This design was run with a modified .lib file in place of the original IHP SG13G2 PDK's. Gate delays, capacitances and power were changed (see the excerpt below), so these are not the results of the original IHP SG13G2. The PDK's .lef, .gds and wire RC files are unchanged.

<file path="src/rtl/axi4lite_slave_regif.sv">
// AXI4-Lite responder bridging AW/W/B/AR/R onto a single-cycle register bus.
// One write and one read outstanding at most; register-bus accesses are serialized.
module axi4lite_slave_regif #(
  parameter int bus_width  = 32,
  parameter int addr_width = 5
) (
  input  logic                    aclk,
  input  logic                    aresetn,
  input  logic [addr_width-1:0]   awaddr,
  input  logic                    awvalid,
  output logic                    awready,
  input  logic [2:0]              awprot,
  input  logic [bus_width-1:0]    wdata,
  input  logic [bus_width/8-1:0]  wstrb,
  input  logic                    wvalid,
  output logic                    wready,
  output logic [1:0]              bresp,
  output logic                    bvalid,
  input  logic                    bready,
  input  logic [addr_width-1:0]   araddr,
  input  logic                    arvalid,
  output logic                    arready,
  input  logic [2:0]              arprot,
  output logic [bus_width-1:0]    rdata,
  output logic [1:0]              rresp,
  output logic                    rvalid,
  input  logic                    rready,
  output logic [addr_width-1:0]   reg_addr,
  output logic                    reg_wr_en,
  output logic [bus_width-1:0]    reg_wr_data,
  output logic [bus_width/8-1:0]  reg_wr_strb,
  input  logic                    reg_wr_err,
  output logic                    reg_rd_en,
  input  logic [bus_width-1:0]    reg_rd_data,
  input  logic                    reg_rd_err
);
  localparam int STRB_W = bus_width / 8;
  localparam int WA_W   = addr_width - 2;

  typedef enum logic [2:0] {IDLE, WR_ACCESS, WR_RESP, RD_ACCESS, RD_RESP} state_t;

  state_t              r_state, w_next;
  logic                r_aw_full, r_w_full, r_ar_full;
  logic [WA_W-1:0]     r_aw_addr, r_ar_addr;
  logic [bus_width-1:0] r_w_data, r_rdata;
  logic [STRB_W-1:0]   r_w_strb;
  logic                r_wr_err, r_rd_err;
  logic                r_last_rd;
  logic                w_aw_hs, w_w_hs, w_ar_hs, w_b_hs, w_r_hs;
  logic                w_wr_pend, w_rd_pend, w_contend;
  logic                w_unused;

  assign w_unused  = ^{awprot, arprot};

  assign awready   = !r_aw_full;
  assign wready    = !r_w_full;
  assign arready   = !r_ar_full;

  assign w_aw_hs   = awvalid && !r_aw_full;
  assign w_w_hs    = wvalid  && !r_w_full;
  assign w_ar_hs   = arvalid && !r_ar_full;
  assign w_b_hs    = (r_state == WR_RESP) && bready;
  assign w_r_hs    = (r_state == RD_RESP) && rready;

  assign w_wr_pend = r_aw_full && r_w_full;
  assign w_rd_pend = r_ar_full;

  assign reg_wr_data = r_w_data;
  assign reg_wr_strb = r_w_strb;
  assign rdata       = r_rdata;

  // Write-side holds: released only once the B handshake completes
  always_ff @(posedge aclk or negedge aresetn) begin
    if (!aresetn) begin
      r_aw_full <= 1'b0;
      r_aw_addr <= '0;
      r_w_full  <= 1'b0;
      r_w_data  <= '0;
      r_w_strb  <= '0;
    end else begin
      if (w_b_hs) begin
        r_aw_full <= 1'b0;
        r_w_full  <= 1'b0;
      end else begin
        if (w_aw_hs) begin
          r_aw_full <= 1'b1;
          r_aw_addr <= awaddr[addr_width-1:2];
        end
        if (w_w_hs) begin
          r_w_full <= 1'b1;
          r_w_data <= wdata;
          r_w_strb <= wstrb;
        end
      end
    end
  end

  always_ff @(posedge aclk or negedge aresetn) begin
    if (!aresetn) begin
      r_ar_full <= 1'b0;
      r_ar_addr <= '0;
    end else if (w_r_hs) begin
      r_ar_full <= 1'b0;
    end else if (w_ar_hs) begin
      r_ar_full <= 1'b1;
      r_ar_addr <= araddr[addr_width-1:2];
    end
  end

  // Access results, captured during the one-cycle register-bus strobe
  always_ff @(posedge aclk or negedge aresetn) begin
    if (!aresetn) begin
      r_wr_err <= 1'b0;
      r_rd_err <= 1'b0;
      r_rdata  <= '0;
    end else begin
      if (r_state == WR_ACCESS) r_wr_err <= reg_wr_err;
      if (r_state == RD_ACCESS) begin
        r_rdata  <= reg_rd_data;
        r_rd_err <= reg_rd_err;
      end
    end
  end

  // Round-robin memory only moves on contested grants, so a repeated
  // simultaneous write+read alternates which side goes first.
  always_ff @(posedge aclk or negedge aresetn) begin
    if (!aresetn) begin
      r_last_rd <= 1'b1;
    end else if (w_contend) begin
      r_last_rd <= (w_next == RD_ACCESS);
    end
  end

  always_ff @(posedge aclk or negedge aresetn) begin
    if (!aresetn) r_state <= IDLE;
    else          r_state <= w_next;
  end

  always_comb begin
    w_next    = r_state;
    w_contend = 1'b0;
    reg_wr_en = 1'b0;
    reg_rd_en = 1'b0;
    reg_addr  = '0;
    bvalid    = 1'b0;
    bresp     = 2'b00;
    rvalid    = 1'b0;
    rresp     = 2'b00;
    case (r_state)
      IDLE: begin
        if (w_wr_pend && w_rd_pend) begin
          w_contend = 1'b1;
          w_next    = r_last_rd ? WR_ACCESS : RD_ACCESS;
        end else if (w_wr_pend) begin
          w_next = WR_ACCESS;
        end else if (w_rd_pend) begin
          w_next = RD_ACCESS;
        end
      end
      WR_ACCESS: begin
        reg_wr_en = 1'b1;
        reg_addr  = {r_aw_addr, 2'b00};
        w_next    = WR_RESP;
      end
      WR_RESP: begin
        bvalid = 1'b1;
        bresp  = r_wr_err ? 2'b10 : 2'b00;
        if (bready) w_next = IDLE;
      end
      RD_ACCESS: begin
        reg_rd_en = 1'b1;
        reg_addr  = {r_ar_addr, 2'b00};
        w_next    = RD_RESP;
      end
      RD_RESP: begin
        rvalid = 1'b1;
        rresp  = r_rd_err ? 2'b10 : 2'b00;
        if (rready) w_next = IDLE;
      end
      default: w_next = IDLE;
    endcase
  end

endmodule

</file>
<file path="config.mk">
export PLATFORM = ihp-sg13g2
export DESIGN_NAME = axi4lite_slave_regif
export DESIGN_NICKNAME = d
export VERILOG_FILES = /design/src/rtl/axi4lite_slave_regif.sv
export SDC_FILE = /design/constraint.sdc
export NUM_CORES = 1
export LEC_CHECK = 0
export ABC_AREA = 1
export BUFFER_PORTS_ARGS = -buffer_cell sg13g2_buf_4
export CAP_MARGIN = 40
export CORE_ASPECT_RATIO = 0.8
export CORE_MARGIN = 35
export CORE_UTILIZATION = 30
export DETAILED_ROUTE_END_ITERATION = 10
export GPL_TIMING_DRIVEN = 0
export LIB_FILES = /design/modified/sg13g2_stdcell_typ_1p20V_25C.lib
export PLACE_DENSITY = 0.62
export SLEW_MARGIN = 20
export SYNTH_ARGS = -nofsm -noshare
export SYNTH_HDL_FRONTEND = slang
export SYNTH_SLANG_ARGS = --single-unit
</file>
<file path="constraint.sdc">
create_clock -name aclk -period 1.2 [get_ports aclk]
set_clock_uncertainty 0.05 [all_clocks]
set_input_delay 0.36 -clock aclk [delete_from_list [all_inputs] [get_ports aclk]]
set_output_delay 0.36 -clock aclk [all_outputs]
set_load 0.03 [all_outputs]
</file>
<file path="ihp-sg13g2_excerpts/config.mk">
# Excerpt of ihp-sg13g2/config.mk
# The design's config.mk overrides what is set with ?=.
export DONT_USE_CELLS += \
sg13g2_lgcp_1 \
sg13g2_sighold \
sg13g2_slgcp_1 \
sg13g2_dfrbp_2
export IO_PLACER_V ?= Metal2
export IO_PLACER_H ?= Metal3
export CORE_MARGIN ?= 17.5
export PLACE_DENSITY ?= 0.65
export MIN_ROUTING_LAYER    ?= Metal2
export MAX_ROUTING_LAYER    ?= Metal5
</file>
<file path="ihp-sg13g2_excerpts/tech.lef">
# Excerpt of ihp-sg13g2/lef/sg13g2_tech.lef
LAYER Metal1
  TYPE ROUTING ;
  DIRECTION HORIZONTAL ;
  PITCH 0.42 ;
  WIDTH 0.16 ;
END Metal1
LAYER Metal2
  TYPE ROUTING ;
  DIRECTION VERTICAL ;
  PITCH 0.48 ;
  WIDTH 0.20 ;
END Metal2
LAYER Metal3
  TYPE ROUTING ;
  DIRECTION HORIZONTAL ;
  PITCH 0.42 ;
  WIDTH 0.20 ;
END Metal3
LAYER Metal4
  TYPE ROUTING ;
  DIRECTION VERTICAL ;
  PITCH 0.48 ;
  WIDTH 0.20 ;
END Metal4
LAYER Metal5
  TYPE ROUTING ;
  DIRECTION HORIZONTAL ;
  PITCH 0.42 ;
  WIDTH 0.20 ;
END Metal5
# Excerpt of ihp-sg13g2/lef/sg13g2_stdcell.lef
SITE CoreSite
  CLASS CORE ;
  SIZE 0.48 BY 3.78 ;
END CoreSite
</file>
<file path="ihp-sg13g2_excerpts/setRC.tcl">
# Excerpt of ihp-sg13g2/setRC.tcl
# kohm/um and pF/um, for estimates until the routed wires are extracted.
set_layer_rc -layer Metal2 -resistance 2.53519E-03 -capacitance 1.69121E-04
set_layer_rc -layer Metal3 -resistance 1.54329E-03 -capacitance 1.82832E-04
set_layer_rc -layer Metal4 -resistance 6.31424E-04 -capacitance 1.66454E-04
set_layer_rc -layer Metal5 -resistance 6.84051E-04 -capacitance 8.57431E-05
set_wire_rc -signal -resistance 2.07259E-03 -capacitance 1.73072E-04
set_wire_rc -clock -resistance 2.48603E-03 -capacitance 1.44812E-04
</file>
<file path="ihp-sg13g2_excerpts/modified/cells.lib">
/* modified .lib (not the original values) */
/* Excerpt of the modified library that the flow read. Cells: for some kinds of gate, the type with
   the most instances after synthesis of run 1. Some cells of the worst setup path after synthesis
   of run 1 are included. Some of that path's arcs have their delay table, with only the index
   points near the path's slews and loads. The other tables are samples, cut to their first index
   points. Other cells, attributes and tables are omitted. */
/* /design/modified/sg13g2_stdcell_typ_1p20V_25C.lib (modified) */
library (sg13g2_stdcell_typ_1p20V_25C) {
  delay_model : table_lookup;
  capacitive_load_unit (1,pf);
  leakage_power_unit : "1pW";
  time_unit : "1ns";
  voltage_unit : "1V";
  nom_voltage : 1.2;
  power_lut_template (POWER_7x7ds1) {
    variable_1 : input_transition_time;
    variable_2 : total_output_net_capacitance;
  }
  lu_table_template (TIMING_DELAY_7x7ds1) {
    variable_1 : input_net_transition;
    variable_2 : total_output_net_capacitance;
  }
  power_lut_template (passive_POWER_7x1ds1) {
    variable_1 : input_transition_time;
  }
  cell (sg13g2_a21oi_1) {
    area : 9.072;
    cell_leakage_power : 99.595;
    pin (Y) {
      direction : "output";
      function : "!((A1*A2)+B1)";
      timing () {
        related_pin : "A1";
        timing_sense : negative_unate;
        timing_type : combinational;
        cell_rise (TIMING_DELAY_7x7ds1) {
          index_1 ("0.0186, 0.0966");
          index_2 ("0.001, 0.0234, 0.039");
          values ( \
            "0.0398737, 0.151898, 0.228426", \
            "0.0617506, 0.179488, 0.256376" \
          );
        }
      }
    }
    pin (A1) {
      direction : "input";
      capacitance : 0.0036167;
      rise_capacitance : 0.0035831;
      fall_capacitance : 0.0036503;
    }
    pin (A2) {
      direction : "input";
      capacitance : 0.00365939;
      rise_capacitance : 0.00371498;
      fall_capacitance : 0.00360379;
    }
    pin (B1) {
      direction : "input";
      capacitance : 0.00345395;
      rise_capacitance : 0.00353856;
      fall_capacitance : 0.00336935;
    }
  }
  cell (sg13g2_and2_1) {
    area : 9.072;
    cell_leakage_power : 99.0792;
    pin (X) {
      direction : "output";
      function : "(A*B)";
      timing () {
        related_pin : "A";
        timing_sense : positive_unate;
        timing_type : combinational;
        cell_rise (TIMING_DELAY_7x7ds1) {
          index_1 ("0.0186, 0.0966");
          index_2 ("0.001, 0.0234, 0.039");
          values ( \
            "0.0371266, 0.0756459, 0.10012", \
            "0.0551528, 0.0942172, 0.118648" \
          );
        }
      }
    }
    pin (A) {
      direction : "input";
      capacitance : 0.00289852;
      rise_capacitance : 0.00290058;
      fall_capacitance : 0.00289644;
    }
    pin (B) {
      direction : "input";
      capacitance : 0.00289118;
      rise_capacitance : 0.00295203;
      fall_capacitance : 0.00283032;
    }
  }
  cell (sg13g2_buf_2) {
    area : 9.072;
    cell_leakage_power : 83.5107;
    pin (X) {
      direction : "output";
      function : "A";
      timing () {
        related_pin : "A";
        timing_sense : positive_unate;
        timing_type : combinational;
        cell_rise (TIMING_DELAY_7x7ds1) {
          index_1 ("0.0186, 0.0966, 0.174");
          index_2 ("0.001, 0.0468");
          values ( \
            "0.0560683, 0.126202", \
            "0.0935084, 0.164723", \
            "0.117733, 0.190429" \
          );
        }
      }
    }
    pin (A) {
      direction : "input";
      capacitance : 0.00259307;
      rise_capacitance : 0.00263637;
      fall_capacitance : 0.00254976;
    }
  }
  cell (sg13g2_dfrbpq_1) {
    area : 48.9888;
    cell_leakage_power : 479.885;
    pin (Q) {
      direction : "output";
      function : "IQ";
      timing () {
        related_pin : "CLK";
        timing_sense : non_unate;
        timing_type : rising_edge;
        cell_rise (TIMING_DELAY_7x7ds1) {
          index_1 ("0.0186, 0.0966, 0.174");
          index_2 ("0.001, 0.0234, 0.039");
          values ( \
            "0.165691, 0.234849, 0.280764", \
            "0.205516, 0.275284, 0.321322", \
            "0.232725, 0.302365, 0.348391" \
          );
        }
      }
    }
    pin (CLK) {
      direction : "input";
      capacitance : 0.00265889;
      rise_capacitance : 0.00285058;
      fall_capacitance : 0.00243526;
      internal_power () {
        rise_power (passive_POWER_7x1ds1) {
          index_1 ("0.0186, 0.0966, 0.174");
          values ( \
            "0.0104945, 0.0101275, 0.0101526" \
          );
        }
      }
    }
    pin (D) {
      direction : "input";
      capacitance : 0.00136284;
      rise_capacitance : 0.00135315;
      fall_capacitance : 0.00137253;
    }
    pin (RESET_B) {
      direction : "input";
      capacitance : 0.00488319;
      rise_capacitance : 0.00489273;
      fall_capacitance : 0.00487524;
    }
    ff (IQ,IQN) {
      clear : "RESET_B'";
      clocked_on : "CLK";
      next_state : "D";
    }
  }
  cell (sg13g2_inv_1) {
    area : 5.4432;
    cell_leakage_power : 51.0326;
    pin (Y) {
      direction : "output";
      function : "!(A)";
      timing () {
        related_pin : "A";
        timing_sense : negative_unate;
        timing_type : combinational;
        cell_fall (TIMING_DELAY_7x7ds1) {
          index_1 ("0.0186, 0.0966, 0.174, 0.3294, 0.6408");
          index_2 ("0.001, 0.0234, 0.039");
          values ( \
            "0.015907, 0.0577186, 0.0852864", \
            "0.0317474, 0.09428, 0.124386", \
            "0.0403254, 0.121516, 0.156938", \
            "0.0511745, 0.162272, 0.207966", \
            "0.066053, 0.222474, 0.284387" \
          );
        }
      }
    }
    pin (A) {
      direction : "input";
      capacitance : 0.00298215;
      rise_capacitance : 0.00303597;
      fall_capacitance : 0.00292834;
    }
  }
  cell (sg13g2_mux2_1) {
    area : 18.144;
    cell_leakage_power : 251.266;
    pin (X) {
      direction : "output";
      function : "(!S*A0)+(S*A1)";
      timing () {
        related_pin : "A0";
        timing_sense : positive_unate;
        timing_type : combinational;
        cell_rise (TIMING_DELAY_7x7ds1) {
          index_1 ("0.0186, 0.0966");
          index_2 ("0.001, 0.0234");
          values ( \
            "0.0637652, 0.120764", \
            "0.0924288, 0.149696" \
          );
        }
      }
      internal_power () {
        related_pin : "S";
        rise_power (POWER_7x7ds1) {
          index_1 ("0.0186, 0.0966");
          index_2 ("0.001, 0.0234");
          values ( \
            "0.0111644, 0.0116326", \
            "0.0110521, 0.0114965" \
          );
        }
      }
    }
    pin (A0) {
      direction : "input";
      capacitance : 0.00280836;
      rise_capacitance : 0.00285124;
      fall_capacitance : 0.00276546;
    }
    pin (A1) {
      direction : "input";
      capacitance : 0.00291346;
      rise_capacitance : 0.00295617;
      fall_capacitance : 0.00287074;
    }
    pin (S) {
      direction : "input";
      capacitance : 0.00510081;
      rise_capacitance : 0.00514756;
      fall_capacitance : 0.00505407;
    }
  }
  cell (sg13g2_nand2_1) {
    area : 7.2576;
    cell_leakage_power : 79.6207;
    pin (Y) {
      direction : "output";
      function : "!(A*B)";
      timing () {
        related_pin : "A";
        timing_sense : negative_unate;
        timing_type : combinational;
        cell_rise (TIMING_DELAY_7x7ds1) {
          index_1 ("0.0186, 0.0966, 0.174");
          index_2 ("0.001, 0.0234, 0.039");
          values ( \
            "0.0172657, 0.0660138, 0.098873", \
            "0.0332163, 0.0984299, 0.132461", \
            "0.0411763, 0.124114, 0.16221" \
          );
        }
      }
    }
    pin (A) {
      direction : "input";
      capacitance : 0.00380943;
      rise_capacitance : 0.00386448;
      fall_capacitance : 0.00375437;
    }
    pin (B) {
      direction : "input";
      capacitance : 0.00393112;
      rise_capacitance : 0.00408676;
      fall_capacitance : 0.00377546;
    }
  }
  cell (sg13g2_nor2_1) {
    area : 7.2576;
    cell_leakage_power : 53.071;
    pin (Y) {
      direction : "output";
      function : "!(A+B)";
      internal_power () {
        related_pin : "B";
        rise_power (POWER_7x7ds1) {
          index_1 ("0.0186, 0.0966, 0.174");
          index_2 ("0.001, 0.0234");
          values ( \
            "0.00311319, 0.00369548", \
            "0.00299693, 0.00334247", \
            "0.00321169, 0.00331164" \
          );
        }
      }
    }
    pin (A) {
      direction : "input";
      capacitance : 0.00316231;
      rise_capacitance : 0.00313267;
      fall_capacitance : 0.00319195;
    }
    pin (B) {
      direction : "input";
      capacitance : 0.00303582;
      rise_capacitance : 0.00311248;
      fall_capacitance : 0.00295915;
    }
  }
  cell (sg13g2_nor3_1) {
    area : 9.072;
    pin (Y) {
      direction : "output";
      function : "!(A+B+C)";
      timing () {
        related_pin : "C";
        timing_sense : negative_unate;
        timing_type : combinational;
        cell_rise (TIMING_DELAY_7x7ds1) {
          index_1 ("0.0186, 0.0966");
          index_2 ("0.0234, 0.039, 0.0648");
          values ( \
            "0.186809, 0.286537, 0.451196", \
            "0.208284, 0.308403, 0.473514" \
          );
        }
      }
    }
    pin (A) {
      direction : "input";
      capacitance : 0.00313142;
      rise_capacitance : 0.00308894;
      fall_capacitance : 0.00317389;
    }
    pin (B) {
      direction : "input";
      capacitance : 0.00314315;
      rise_capacitance : 0.00313316;
      fall_capacitance : 0.00315316;
    }
    pin (C) {
      direction : "input";
      capacitance : 0.00301471;
      rise_capacitance : 0.00309523;
      fall_capacitance : 0.00293419;
    }
  }
  cell (sg13g2_o21ai_1) {
    area : 9.072;
    cell_leakage_power : 60.7872;
    pin (Y) {
      direction : "output";
      function : "!((A1+A2)*B1)";
      timing () {
        related_pin : "A2";
        timing_sense : negative_unate;
        timing_type : combinational;
        cell_rise (TIMING_DELAY_7x7ds1) {
          index_1 ("0.0186, 0.0966");
          index_2 ("0.001, 0.0234, 0.039, 0.0648");
          values ( \
            "0.057899, 0.2142, 0.320499, 0.496097", \
            "0.0870184, 0.249472, 0.356119, 0.531834" \
          );
        }
      }
    }
    pin (A1) {
      direction : "input";
      capacitance : 0.00397843;
      rise_capacitance : 0.00408773;
      fall_capacitance : 0.00386913;
    }
    pin (A2) {
      direction : "input";
      capacitance : 0.00394191;
      rise_capacitance : 0.0041625;
      fall_capacitance : 0.00372132;
    }
    pin (B1) {
      direction : "input";
      capacitance : 0.00378736;
      rise_capacitance : 0.00389355;
      fall_capacitance : 0.00368118;
    }
  }
  cell (sg13g2_tielo) {
    area : 7.2576;
    cell_leakage_power : 43.386;
    pin (L_LO) {
      direction : "output";
      function : "0";
    }
  }
  cell (sg13g2_xnor2_1) {
    area : 14.5152;
    cell_leakage_power : 126.599;
    pin (Y) {
      direction : "output";
      function : "!(A^B)";
      timing () {
        related_pin : "A";
        timing_sense : non_unate;
        timing_type : combinational;
        cell_rise (TIMING_DELAY_7x7ds1) {
          index_1 ("0.0186, 0.0966, 0.174");
          index_2 ("0.001, 0.0234, 0.039");
          values ( \
            "0.0326377, 0.111849, 0.165808", \
            "0.0491627, 0.13115, 0.185327", \
            "0.0594283, 0.14782, 0.202466" \
          );
        }
      }
    }
    pin (A) {
      direction : "input";
      capacitance : 0.00663371;
      rise_capacitance : 0.00667288;
      fall_capacitance : 0.00659455;
    }
    pin (B) {
      direction : "input";
      capacitance : 0.00600421;
      rise_capacitance : 0.00602934;
      fall_capacitance : 0.00597907;
    }
  }
}
</file>
# results with the modified .lib
### The excerpt's cells in the synthesized netlist of run 1

Cells by type
* dfrbpq_1: count 83, total area 4066.1 µm²
* inv_1: count 53, total area 288.5 µm²
* nor2_1: count 51, total area 370.1 µm²
* nor3_1: count 44, total area 399.2 µm²
* mux2_1: count 34, total area 616.9 µm²
* nand2_1: count 10, total area 72.6 µm²
* buf_2: count 8, total area 72.6 µm²
* a21oi_1: count 4, total area 36.3 µm²
* o21ai_1: count 4, total area 36.3 µm²
* xnor2_1: count 1, total area 14.5 µm²
* and2_1: count 1, total area 9.1 µm²
* tielo: count 1, total area 7.3 µm²
* other types (5): count 58, total area 542.5 µm²
* all cells: count 352, total area 6531.8 µm²

### Worst setup path after synthesis of run 1, arc by arc

No wires, ideal clock.

* path type: flip-flop to output port
* clock arrival at the launching flip-flop: 0.0000 ns

Arcs
* dfrbpq_1: pins CLK -> Q, edges rise -> rise, input transition 0.0000 ns, load 0.0193 pF, cell delay 0.2126 ns
* inv_1: pins A -> Y, edges rise -> fall, input transition 0.0926 ns, load 0.0029 pF, cell delay 0.0362 ns
* nor3_1: pins C -> Y, edges fall -> rise, input transition 0.0239 ns, load 0.0382 pF, cell delay 0.2828 ns
* inv_1: pins A -> Y, edges rise -> fall, input transition 0.3662 ns, load 0.0150 pF, cell delay 0.1257 ns
* o21ai_1: pins A2 -> Y, edges fall -> rise, input transition 0.0930 ns, load 0.0300 pF, cell delay 0.2930 ns

* data arrival time: 0.9503 ns
* required time: 0.7900 ns
* path slack: -0.1603 ns

# results with the modified .lib
==> results of run 1 <==
[worst reg2reg max path, stage by stage (launching register included)]
cell	delay, ns
dfrbpq_2	0.22
inv_4	0.03
nand3_1	0.04
buf_8	0.09
buf_1	0.17
buf_2	0.15
buf_2	0.17
mux2_1	0.16
[flip-flops by register name, summed over array words and instances (netlist names)]
name,cells
r_wr_err,1
r_last_rd,1
r_ar_full,1
r_rd_err,1
r_aw_addr,3
reg_wr_data,32
r_ar_addr,3
reg_wr_strb,4
r_w_full,1
r_state,3
r_aw_full,1
rdata,32
[where the power goes]
part	internal [mW]	switching, mW	total [mW]
clock network	2.40	0.910	3.31
registers	5.21	0.472	5.69
logic	3.20	2.72	5.92
[per-layer routing]
metal | global-route usage [%] | up-vias | share of wire [%]
Metal1 | - | 1646 | -
Metal5 | 0 | - | 0
Metal4 | 0 | 0 | 1.0
Metal2 | 12.9 | 1384 | 53
Metal3 | 9.32 | 16 | 46
[area by class of cell]
class,count,area share (%)
buffer,18,2.09
clock buffer,17,7.26
clock inverter,13,0.686
inverter,53,2.99
multi-input combinational,196,19.6
sequential,83,39.4
tie,4,0.281
timing repair buffer,216,27.6
[what timing repair did]
item / in CTS / in global routing
setup buffers: 22 / 10
endpoints found under the hold margin: 0 / 0
pin swaps: 5 / 5
resized for setup: 22 / 27
setup endpoints to repair: 41 / 88
hold buffers: 0 / 0
[cells in the final DEF, fill, tap and decap left out]
cell	synthesis	final
buf_4	4	166
dfrbpq_1	83	80
inv_1	53	63
nor2_1	51	50
nor2b_1	43	43
nor3_1	44	42
buf_1	7	41
mux2_1	34	34
buf_2	8	19
buf_16	0	16
buf_8	0	9
nand2_2	0	5
nand2_1	10	5
o21ai_1	4	4
a21oi_1	4	4
tielo	1	4
nand3_1	3	3
nor3_2	1	3
dfrbpq_2	0	3
inv_4	0	1
inv_8	0	1
inv_2	0	1
nor2_2	0	1
and2_1	1	1
xnor2_1	1	1
[logic make-up (layout without fill, tap and decap cells)]
kind of cell           count (synthesis)  count (layout)
XOR/XNOR                               1               1
buffers and inverters                 72             317
other                                  1               4
AO/OA/AOI/OAI                          8               8
AND/OR/NAND/NOR                      153             153
flip-flops                            83              83
multiplexers                          34              34
[path summary, 6_finish.rpt]
| path | from | endpoint | depth (start not counted) |
|---|---|---|---|
| worst max-delay path | r_state[2]$_DFF_PN0_ | reg_addr[3] | 7 |
| worst min-delay path | rready | r_state[2]$_DFF_PN0_ | 2 |
| worst max register to register | r_state[2]$_DFF_PN0_ | rdata[25]$_DFFE_PN0P_ | 7 |
| worst min register to register | r_last_rd$_DFFE_PN1P_ | r_last_rd$_DFFE_PN1P_ | 2 |
| max in group asynchronous | aresetn | rdata[10]$_DFFE_PN0P_ | 5 |
| min in group asynchronous | aresetn | reg_wr_data[5]$_DFFE_PN0P_ | 3 |
==> results.json, run 1 <==
{
  "timing.final.crit_share_pct": 115,
  "gr-usage-all-layers_pct": 5.48,
  "synth_comb_area_leader": "simple AND/OR/NAND/NOR gates",
  "ant_nets": 0,
  "vias_per_cell": 5.08,
  "dieHeight_um": 202,
  "worstPathArrival_ns": 0.97,
  "grt_pass1_vias": 3460,
  "finalNonFillerCells": 600,
  "cts_buffers": 17,
  "stdcell_area_sq_um": 10300,
  "critPathKind": "flop to output pin",
  "syn_to_final_growth_pct": 58.0,
  "whs_ns": 0.179,
  "report.final.slew_viol_count": 0,
  "io_pins": 177,
  "cap_viol_max_count": 0,
  "crit_path_start_kind": "flop",
  "drv_fanout": 1,
  "ys_warn_count": 1,
  "diodes": 0,
  "synth_top_area_share_pct": 62.2,
  "layout-drive-gt1-share_pct": 37.5,
  "nets": 682,
  "nFillCells": 1211,
  "post-synth-top-count-cell": "dfrbpq_1",
  "wl_metal3_mm": 8.96,
  "start_util_pct": 30.9,
  "r2r_slack_ns": 0.02,
  "clock-sinks": 83,
  "cp_slowest_cell": "dfrbpq_2",
  "place_congestion": 0.577,
  "grt_max_degree": 17,
  "die_area_sq_um": 47500,
  "overflow": 0,
  "ys_ff_latch": 83,
  "fin_crit_ns": 1.38,
  "muxShareOfSynthArea_pct": 9.44,
  "yosys.cell_types.count": 17,
  "antenna_found_initial": 0,
  "grt_pass1_wl_mm": 28.0,
  "place_area_sq_um": 9130,
  "cts_root_buffer": "buf_8",
  "setup_tns_ns": -1.03,
  "drc": 0,
  "die_w_um": 235,
  "fin_util_pct": 48.8,
  "rsz0062_at_grt": "yes",
  "status": "finished with violations",
  "synth_simple_gate_area_share_pct": 19.7,
  "setup_viol_count_final": 9,
  "crit_required_ns": 0.79,
  "critPathTopFamily": "buffers and inverters",
  "relSlewSlack_pct": 90.4,
  "ir_drop_mv": 11.2,
  "synth_area_sq_um": 6530,
  "power_mw": 14.9,
  "clock_latency_ns": 0.29,
  "critPathCaptureType": "output pin",
  "drtIter0Drc": 86,
  "synthFlopType": "dfrbpq_1",
  "path_cells": "inv_4, nand3_1, buf_8, inv_8, nand2_2, o21ai_1, buf_4",
  "rows": 34,
  "nWellTaps": 0,
  "fmax_mhz": 727,
  "yosysSeqAreaShare_pct": 62.2,
  "routed-via-count": 3046,
  "coreArea_sq_um": 21200,
  "yosys.area_share.xor_xnor_pct": 0.222,
  "pre_cts_ws_ns": -0.369,
  "io_buffers": 162,
  "hpwl_mm": 16.2,
  "synthTopCellsByArea": "dfrbpq_1 (62%), mux2_1 (9.4%), nor3_1 (6.1%)",
  "synth-compound-area-share_pct": 1.11,
  "multiInputGateArea_sq_um": 2020,
  "p_leak_nw": 563,
  "timing_hold_violations_final": 0,
  "synth.top_cells.by_count": "dfrbpq_1 (83), inv_1 (53), nor2_1 (51)",
  "critPathMaxStageDelay_ns": 0.21,
  "wl_mm": 19.6,
  "synth_top_area_cell": "dfrbpq_1",
  "clk_pin_slew_ns": 0.03,
  "worst_pin_slew_ns": 0.242,
  "wl_per_cell_um": 32.7,
  "fin_ws_ns": -0.176,
  "metal2_length_mm": 10.4,
  "min_path_type": "input port to flop",
  "final-seq-area_sq_um": 4070,
  "crit_buf_inv": 4,
  "violations": "fanout limit, setup timing",
  "h-tree-depth": 4,
  "firstDrtPassIters": 4,
  "cts_tree": "done",
  "routed-wl-metal4_um": 199,
  "synth.avg_cell_area_sq_um": 18.6,
  "power.density_nw_per_um2": 1450,
  "synthCells": 352,
  "dp.cells": 547,
  "clk_path_buf_depth": 2,
  "cp_max_fo": 4
}
Power figures use the tool's default switching activity.
==> inputs of run 2 (changes only) <==
CTS_BUF_LIST = sg13g2_buf_2   (was default)
# results with the modified .lib
==> results.json, run 2 (synthesized netlist as in run 1, its figures left out) <==
{
  "fmax_mhz": 690,
  "h-tree-depth": 4,
  "wl_metal3_mm": 8.95,
  "crit_required_ns": 0.79,
  "clk_pin_slew_ns": 0.08,
  "die_area_sq_um": 47500,
  "nets": 681,
  "min_path_type": "input port to flop",
  "cap_viol_max_count": 0,
  "critPathTopFamily": "buffers and inverters",
  "nWellTaps": 0,
  "critPathKind": "flop to output pin",
  "relSlewSlack_pct": 90.4,
  "report.final.slew_viol_count": 0,
  "coreArea_sq_um": 21200,
  "worstPathArrival_ns": 1.04,
  "worst_pin_slew_ns": 0.240,
  "path_cells": "inv_2, nand3_1, buf_8, inv_8, nand2_2, o21ai_1, buf_4",
  "routed-wl-metal4_um": 121,
  "fin_crit_ns": 1.45,
  "grt_pass1_wl_mm": 27.4,
  "antenna_found_initial": 0,
  "wl_per_cell_um": 32.5,
  "io_pins": 177,
  "setup_tns_ns": -1.56,
  "firstDrtPassIters": 4,
  "io_buffers": 162,
  "place_congestion": 0.577,
  "status": "finished with violations",
  "vias_per_cell": 5.10,
  "setup_viol_count_final": 9,
  "diodes": 0,
  "rows": 34,
  "ir_drop_mv": 10.0,
  "die_w_um": 235,
  "rsz0062_at_grt": "yes",
  "fin_util_pct": 46.6,
  "timing_hold_violations_final": 0,
  "p_leak_nw": 577,
  "hpwl_mm": 16.2,
  "layout-drive-gt1-share_pct": 39.6,
  "final_cell_mix": "buf_4 (169), dfrbpq_1 (74), inv_1 (62)",
  "dieHeight_um": 202,
  "start_util_pct": 30.9,
  "stdcell_area_sq_um": 9870,
  "clk_path_buf_depth": 2,
  "critPathCaptureType": "output pin",
  "finalNonFillerCells": 599,
  "cp_slowest_cell": "dfrbpq_2",
  "cts_root_buffer": "buf_2",
  "grt_pass1_vias": 3426,
  "cts_buffers": 17,
  "wl_mm": 19.5,
  "routed-via-count": 3053,
  "clock-sinks": 83,
  "final_common_cell": "buf_4",
  "dp.cells": 547,
  "ant_nets": 0,
  "power.density_nw_per_um2": 1290,
  "drc": 0,
  "clock_latency_ns": 0.34,
  "cp_max_fo": 4,
  "gr-usage-all-layers_pct": 5.36,
  "drv_fanout": 1,
  "drtIter0Drc": 113,
  "metal2_length_mm": 10.4,
  "fin_ws_ns": -0.248,
  "pre_cts_ws_ns": -0.369,
  "violations": "fanout limit, setup timing",
  "grt_max_degree": 17,
  "critPathMaxStageDelay_ns": 0.23,
  "cts_tree": "done",
  "place_area_sq_um": 9130,
  "overflow": 0,
  "crit_path_start_kind": "flop",
  "syn_to_final_growth_pct": 51.1,
  "crit_buf_inv": 4,
  "timing.final.crit_share_pct": 121
}
==> run 2: changes by cell type in the layout (fill, tap and decap cells not counted), moves of 2 or more <==
cell      delta
buf_4        +3
buf_16      -14
dfrbpq_2     +6
dfrbpq_1     -6
buf_2       +13
inv_2        +2
buf_1        -5
buf_8        +2
==> run 2: metrics by stage <==
step | total power [mW] | hold slack, ns
floorplan | 8.65 | 0.220
global placement | 11.1 | 0.229
detailed placement | 11.3 | 0.230
CTS | 12.6 | 0.0970
global route | 13.4 | 0.0619
finish | 12.8 | 0.122
==> run 2: cell type report <==
class,count,area (sq um)
fillers,1245,11300
flip-flops and latches,83,4080
repair buffers,214,2990
multi-input cells,196,2020
inverters,53,307
plain buffers,19,207
clock buffers,17,154
clock inverters,13,70.8
tie cells,4,29.0
==> run 2: per-layer routing <==
| layer | vias up | part of all wire (%) | global-route usage, % |
|---|---|---|---|
| Metal5 | - | 0 | 0 |
| Metal4 | 0 | 0.62 | 0 |
| Metal3 | 26 | 46 | 9.34 |
| Metal2 | 1390 | 53 | 12.4 |
| Metal1 | 1637 | - | - |
==> run 2: path summary, 6_finish.rpt <==
kind                       depth (start not counted)                   from                          end  slack [ns]
max                                                7   r_state[2]$_DFF_PN0_                  reg_addr[3]       -0.25
min                                                2                 rready         r_state[2]$_DFF_PN0_        0.12
max reg2reg                                       11   r_state[2]$_DFF_PN0_  reg_wr_data[15]$_DFFE_PN0P_        0.07
min reg2reg                                        2  r_last_rd$_DFFE_PN1P_        r_last_rd$_DFFE_PN1P_        0.25
max in group asynchronous                          5                aresetn         rdata[1]$_DFFE_PN0P_        0.11
min in group asynchronous                          3                aresetn   reg_wr_data[5]$_DFFE_PN0P_        0.40
==> run 2: what timing repair did <==
| action | 4_1_cts | 5_1_grt |
|---|---|---|
| setup endpoints to repair | 49 | 72 |
| hold buffers | 0 | 0 |
| setup buffers | 13 | 10 |
| pin swaps | 4 | 5 |
| resized for setup | 29 | 45 |
==> run 2: where the power goes <==
group	switching (mW)	total (mW)	internal, mW
clock network	0.632	1.01	0.376
registers	0.462	5.65	5.19
logic	2.74	6.11	3.37
==> inputs of run 3 (changes only) <==
CORE_UTILIZATION = 49   (was 30)
PLACE_DENSITY = 0.9   (was 0.62)
# results with the modified .lib
==> results.json, run 3 (synthesized netlist as in run 1, its figures left out) <==
{
  "syn_to_final_growth_pct": 49.0,
  "layout-drive-gt1-share_pct": 38.5,
  "cp_max_fo": 4,
  "clkPwrFrac_pct": 7.7,
  "antenna_found_initial": 0,
  "p_leak_nw": 195,
  "nets": 677,
  "routed-via-count": 3073,
  "firstDrtPassIters": 4,
  "rsz0062_at_grt": "yes",
  "final_cell_mix": "buf_4 (162), dfrbpq_1 (78), inv_1 (62)",
  "clock_latency_ns": 0.32,
  "gr-usage-all-layers_pct": 7.26,
  "drv_fanout": 1,
  "nWellTaps": 0,
  "place_congestion": 0.611,
  "grt_max_degree": 17,
  "cts_buffers": 17,
  "nFillCells": 509,
  "ir_drop_mv": 11.6,
  "whs_ns": 0.153,
  "grt_pass1_vias": 3330,
  "diodes": 0,
  "rows": 26,
  "timing.final.crit_share_pct": 117,
  "start_util_pct": 51.7,
  "clk_pin_slew_ns": 0.07,
  "fmax_mhz": 710,
  "die_w_um": 199,
  "die_area_sq_um": 34500,
  "p_int_mw": 8.80,
  "seqPwrFrac_pct": 44.8,
  "swShare_pct": 30.4,
  "clock-sinks": 83,
  "fin_ws_ns": -0.208,
  "violations": "fanout limit, setup timing",
  "wl_per_cell_um": 31.9,
  "critPathKind": "flop to output pin",
  "wl_metal3_mm": 9.51,
  "metal2_length_mm": 9.22,
  "fin_util_pct": 77.0,
  "h-tree-depth": 4,
  "path_cells": "buf_2, nor3_2, inv_2, o21ai_1, buf_4",
  "setup_viol_count_final": 9,
  "worstPathArrival_ns": 1.00,
  "p_switching_mw": 3.84,
  "p_comb_share_pct": 47.5,
  "drc": 0,
  "timing_hold_violations_final": 0,
  "report.final.slew_viol_count": 0,
  "vias_per_cell": 5.16,
  "drtIter0Drc": 149,
  "stdcell_area_sq_um": 9730,
  "io_buffers": 162,
  "routed-wl-metal4_um": 244,
  "hpwl_mm": 15.9,
  "worst_pin_slew_ns": 0.226,
  "status": "finished with violations",
  "power_mw": 12.6,
  "power.density_nw_per_um2": 1300,
  "clk_path_buf_depth": 2,
  "fin_crit_ns": 1.41,
  "coreArea_sq_um": 12600,
  "crit_required_ns": 0.79,
  "min_path_type": "input port to flop",
  "ant_nets": 0,
  "overflow": 0,
  "cts_hold_buf": 0,
  "wl_mm": 19.0,
  "critPathMaxStageDelay_ns": 0.22,
  "cp_slowest_cell": "dfrbpq_2",
  "dieHeight_um": 173,
  "final_common_cell": "buf_4",
  "grt_pass1_wl_mm": 26.9,
  "cts_tree": "done",
  "relSlewSlack_pct": 91.0,
  "cap_viol_max_count": 0,
  "critPathCaptureType": "output pin",
  "crit_path_start_kind": "flop",
  "io_pins": 177,
  "cts_root_buffer": "buf_2",
  "place_area_sq_um": 9120
}
==> run 3: worst paths after layout <==
path	startpoint	to	slack, ns	cells past startpoint
max reg2reg	r_state[1]$_DFF_PN0_	reg_wr_data[13]$_DFFE_PN0P_	0.07	9
min reg2reg	r_ar_addr[1]$_DFFE_PN0P_	r_ar_addr[1]$_DFFE_PN0P_	0.25	2
max in group asynchronous	aresetn	reg_wr_data[31]$_DFFE_PN0P_	0.06	5
min	rready	r_state[2]$_DFF_PN0_	0.15	2
max	r_state[2]$_DFF_PN0_	reg_addr[3]	-0.21	5
min in group asynchronous	aresetn	reg_wr_data[6]$_DFFE_PN0P_	0.56	3
==> run 3: area by class of cell <==
| cell class | count | area [sq um] | share of cell area, % |
|---|---|---|---|
| flip-flops and latches | 83 | 4080 | 41.9 |
| repair buffers | 210 | 2880 | 29.6 |
| multi-input cells | 196 | 2020 | 20.7 |
| inverters | 53 | 307 | 3.15 |
| plain buffers | 19 | 196 | 2.01 |
| clock buffers | 17 | 154 | 1.58 |
| clock inverters | 13 | 70.8 | 0.727 |
| tie cells | 4 | 29.0 | 0.298 |
==> run 3: layer usage <==
metal,vias up,track usage [%],share of wire (%)
Metal5,-,0,0
Metal4,0,0,1.3
Metal3,44,13.2,50
Metal2,1399,16.1,49
Metal1,1630,-,-
==> run 3: power by group through the flow <==
stage	registers [mW]	logic [mW]	clock network (mW)
final	5.66	6.01	0.971
after global routing	5.73	6.39	1.10
after CTS	5.66	5.82	1.00
after detailed placement	5.70	5.57	0
after global placement	5.65	5.36	0
after floorplan	6.56	2.09	0
==> run 3: worst max-delay path: cells and delay by family, from the launching register on <==
family / cells / cell delay [ns]
buffers and inverters: 3 / 0.27
AND/OR/NAND/NOR: 1 / 0.08
AO/OA/AOI/OAI: 1 / 0.11
flip-flops: 1 / 0.22
==> run 3: what timing repair did <==
item / CTS / global route
resized for setup: 25 / 31
hold endpoints to repair: 0 / 0
pin swaps: 5 / 6
setup buffers: 12 / 7
endpoints found under the setup margin: 48 / 65
==> run 3: metrics by stage <==
| step | cells | setup WS, ns | setup TNS (ns) |
|---|---|---|---|
| 2_1_floorplan | 355 | 0.00736 | 0 |
| 3_3_place_gp | 517 | 0.00602 | 0 |
| 3_5_place_dp | 546 | -0.352 | -18.12 |
| 4_1_cts | 588 | -0.229 | -1.56 |
| 5_1_grt | 595 | -0.316 | -2.22 |
| 6_report | 595 | -0.208 | -1.28 |
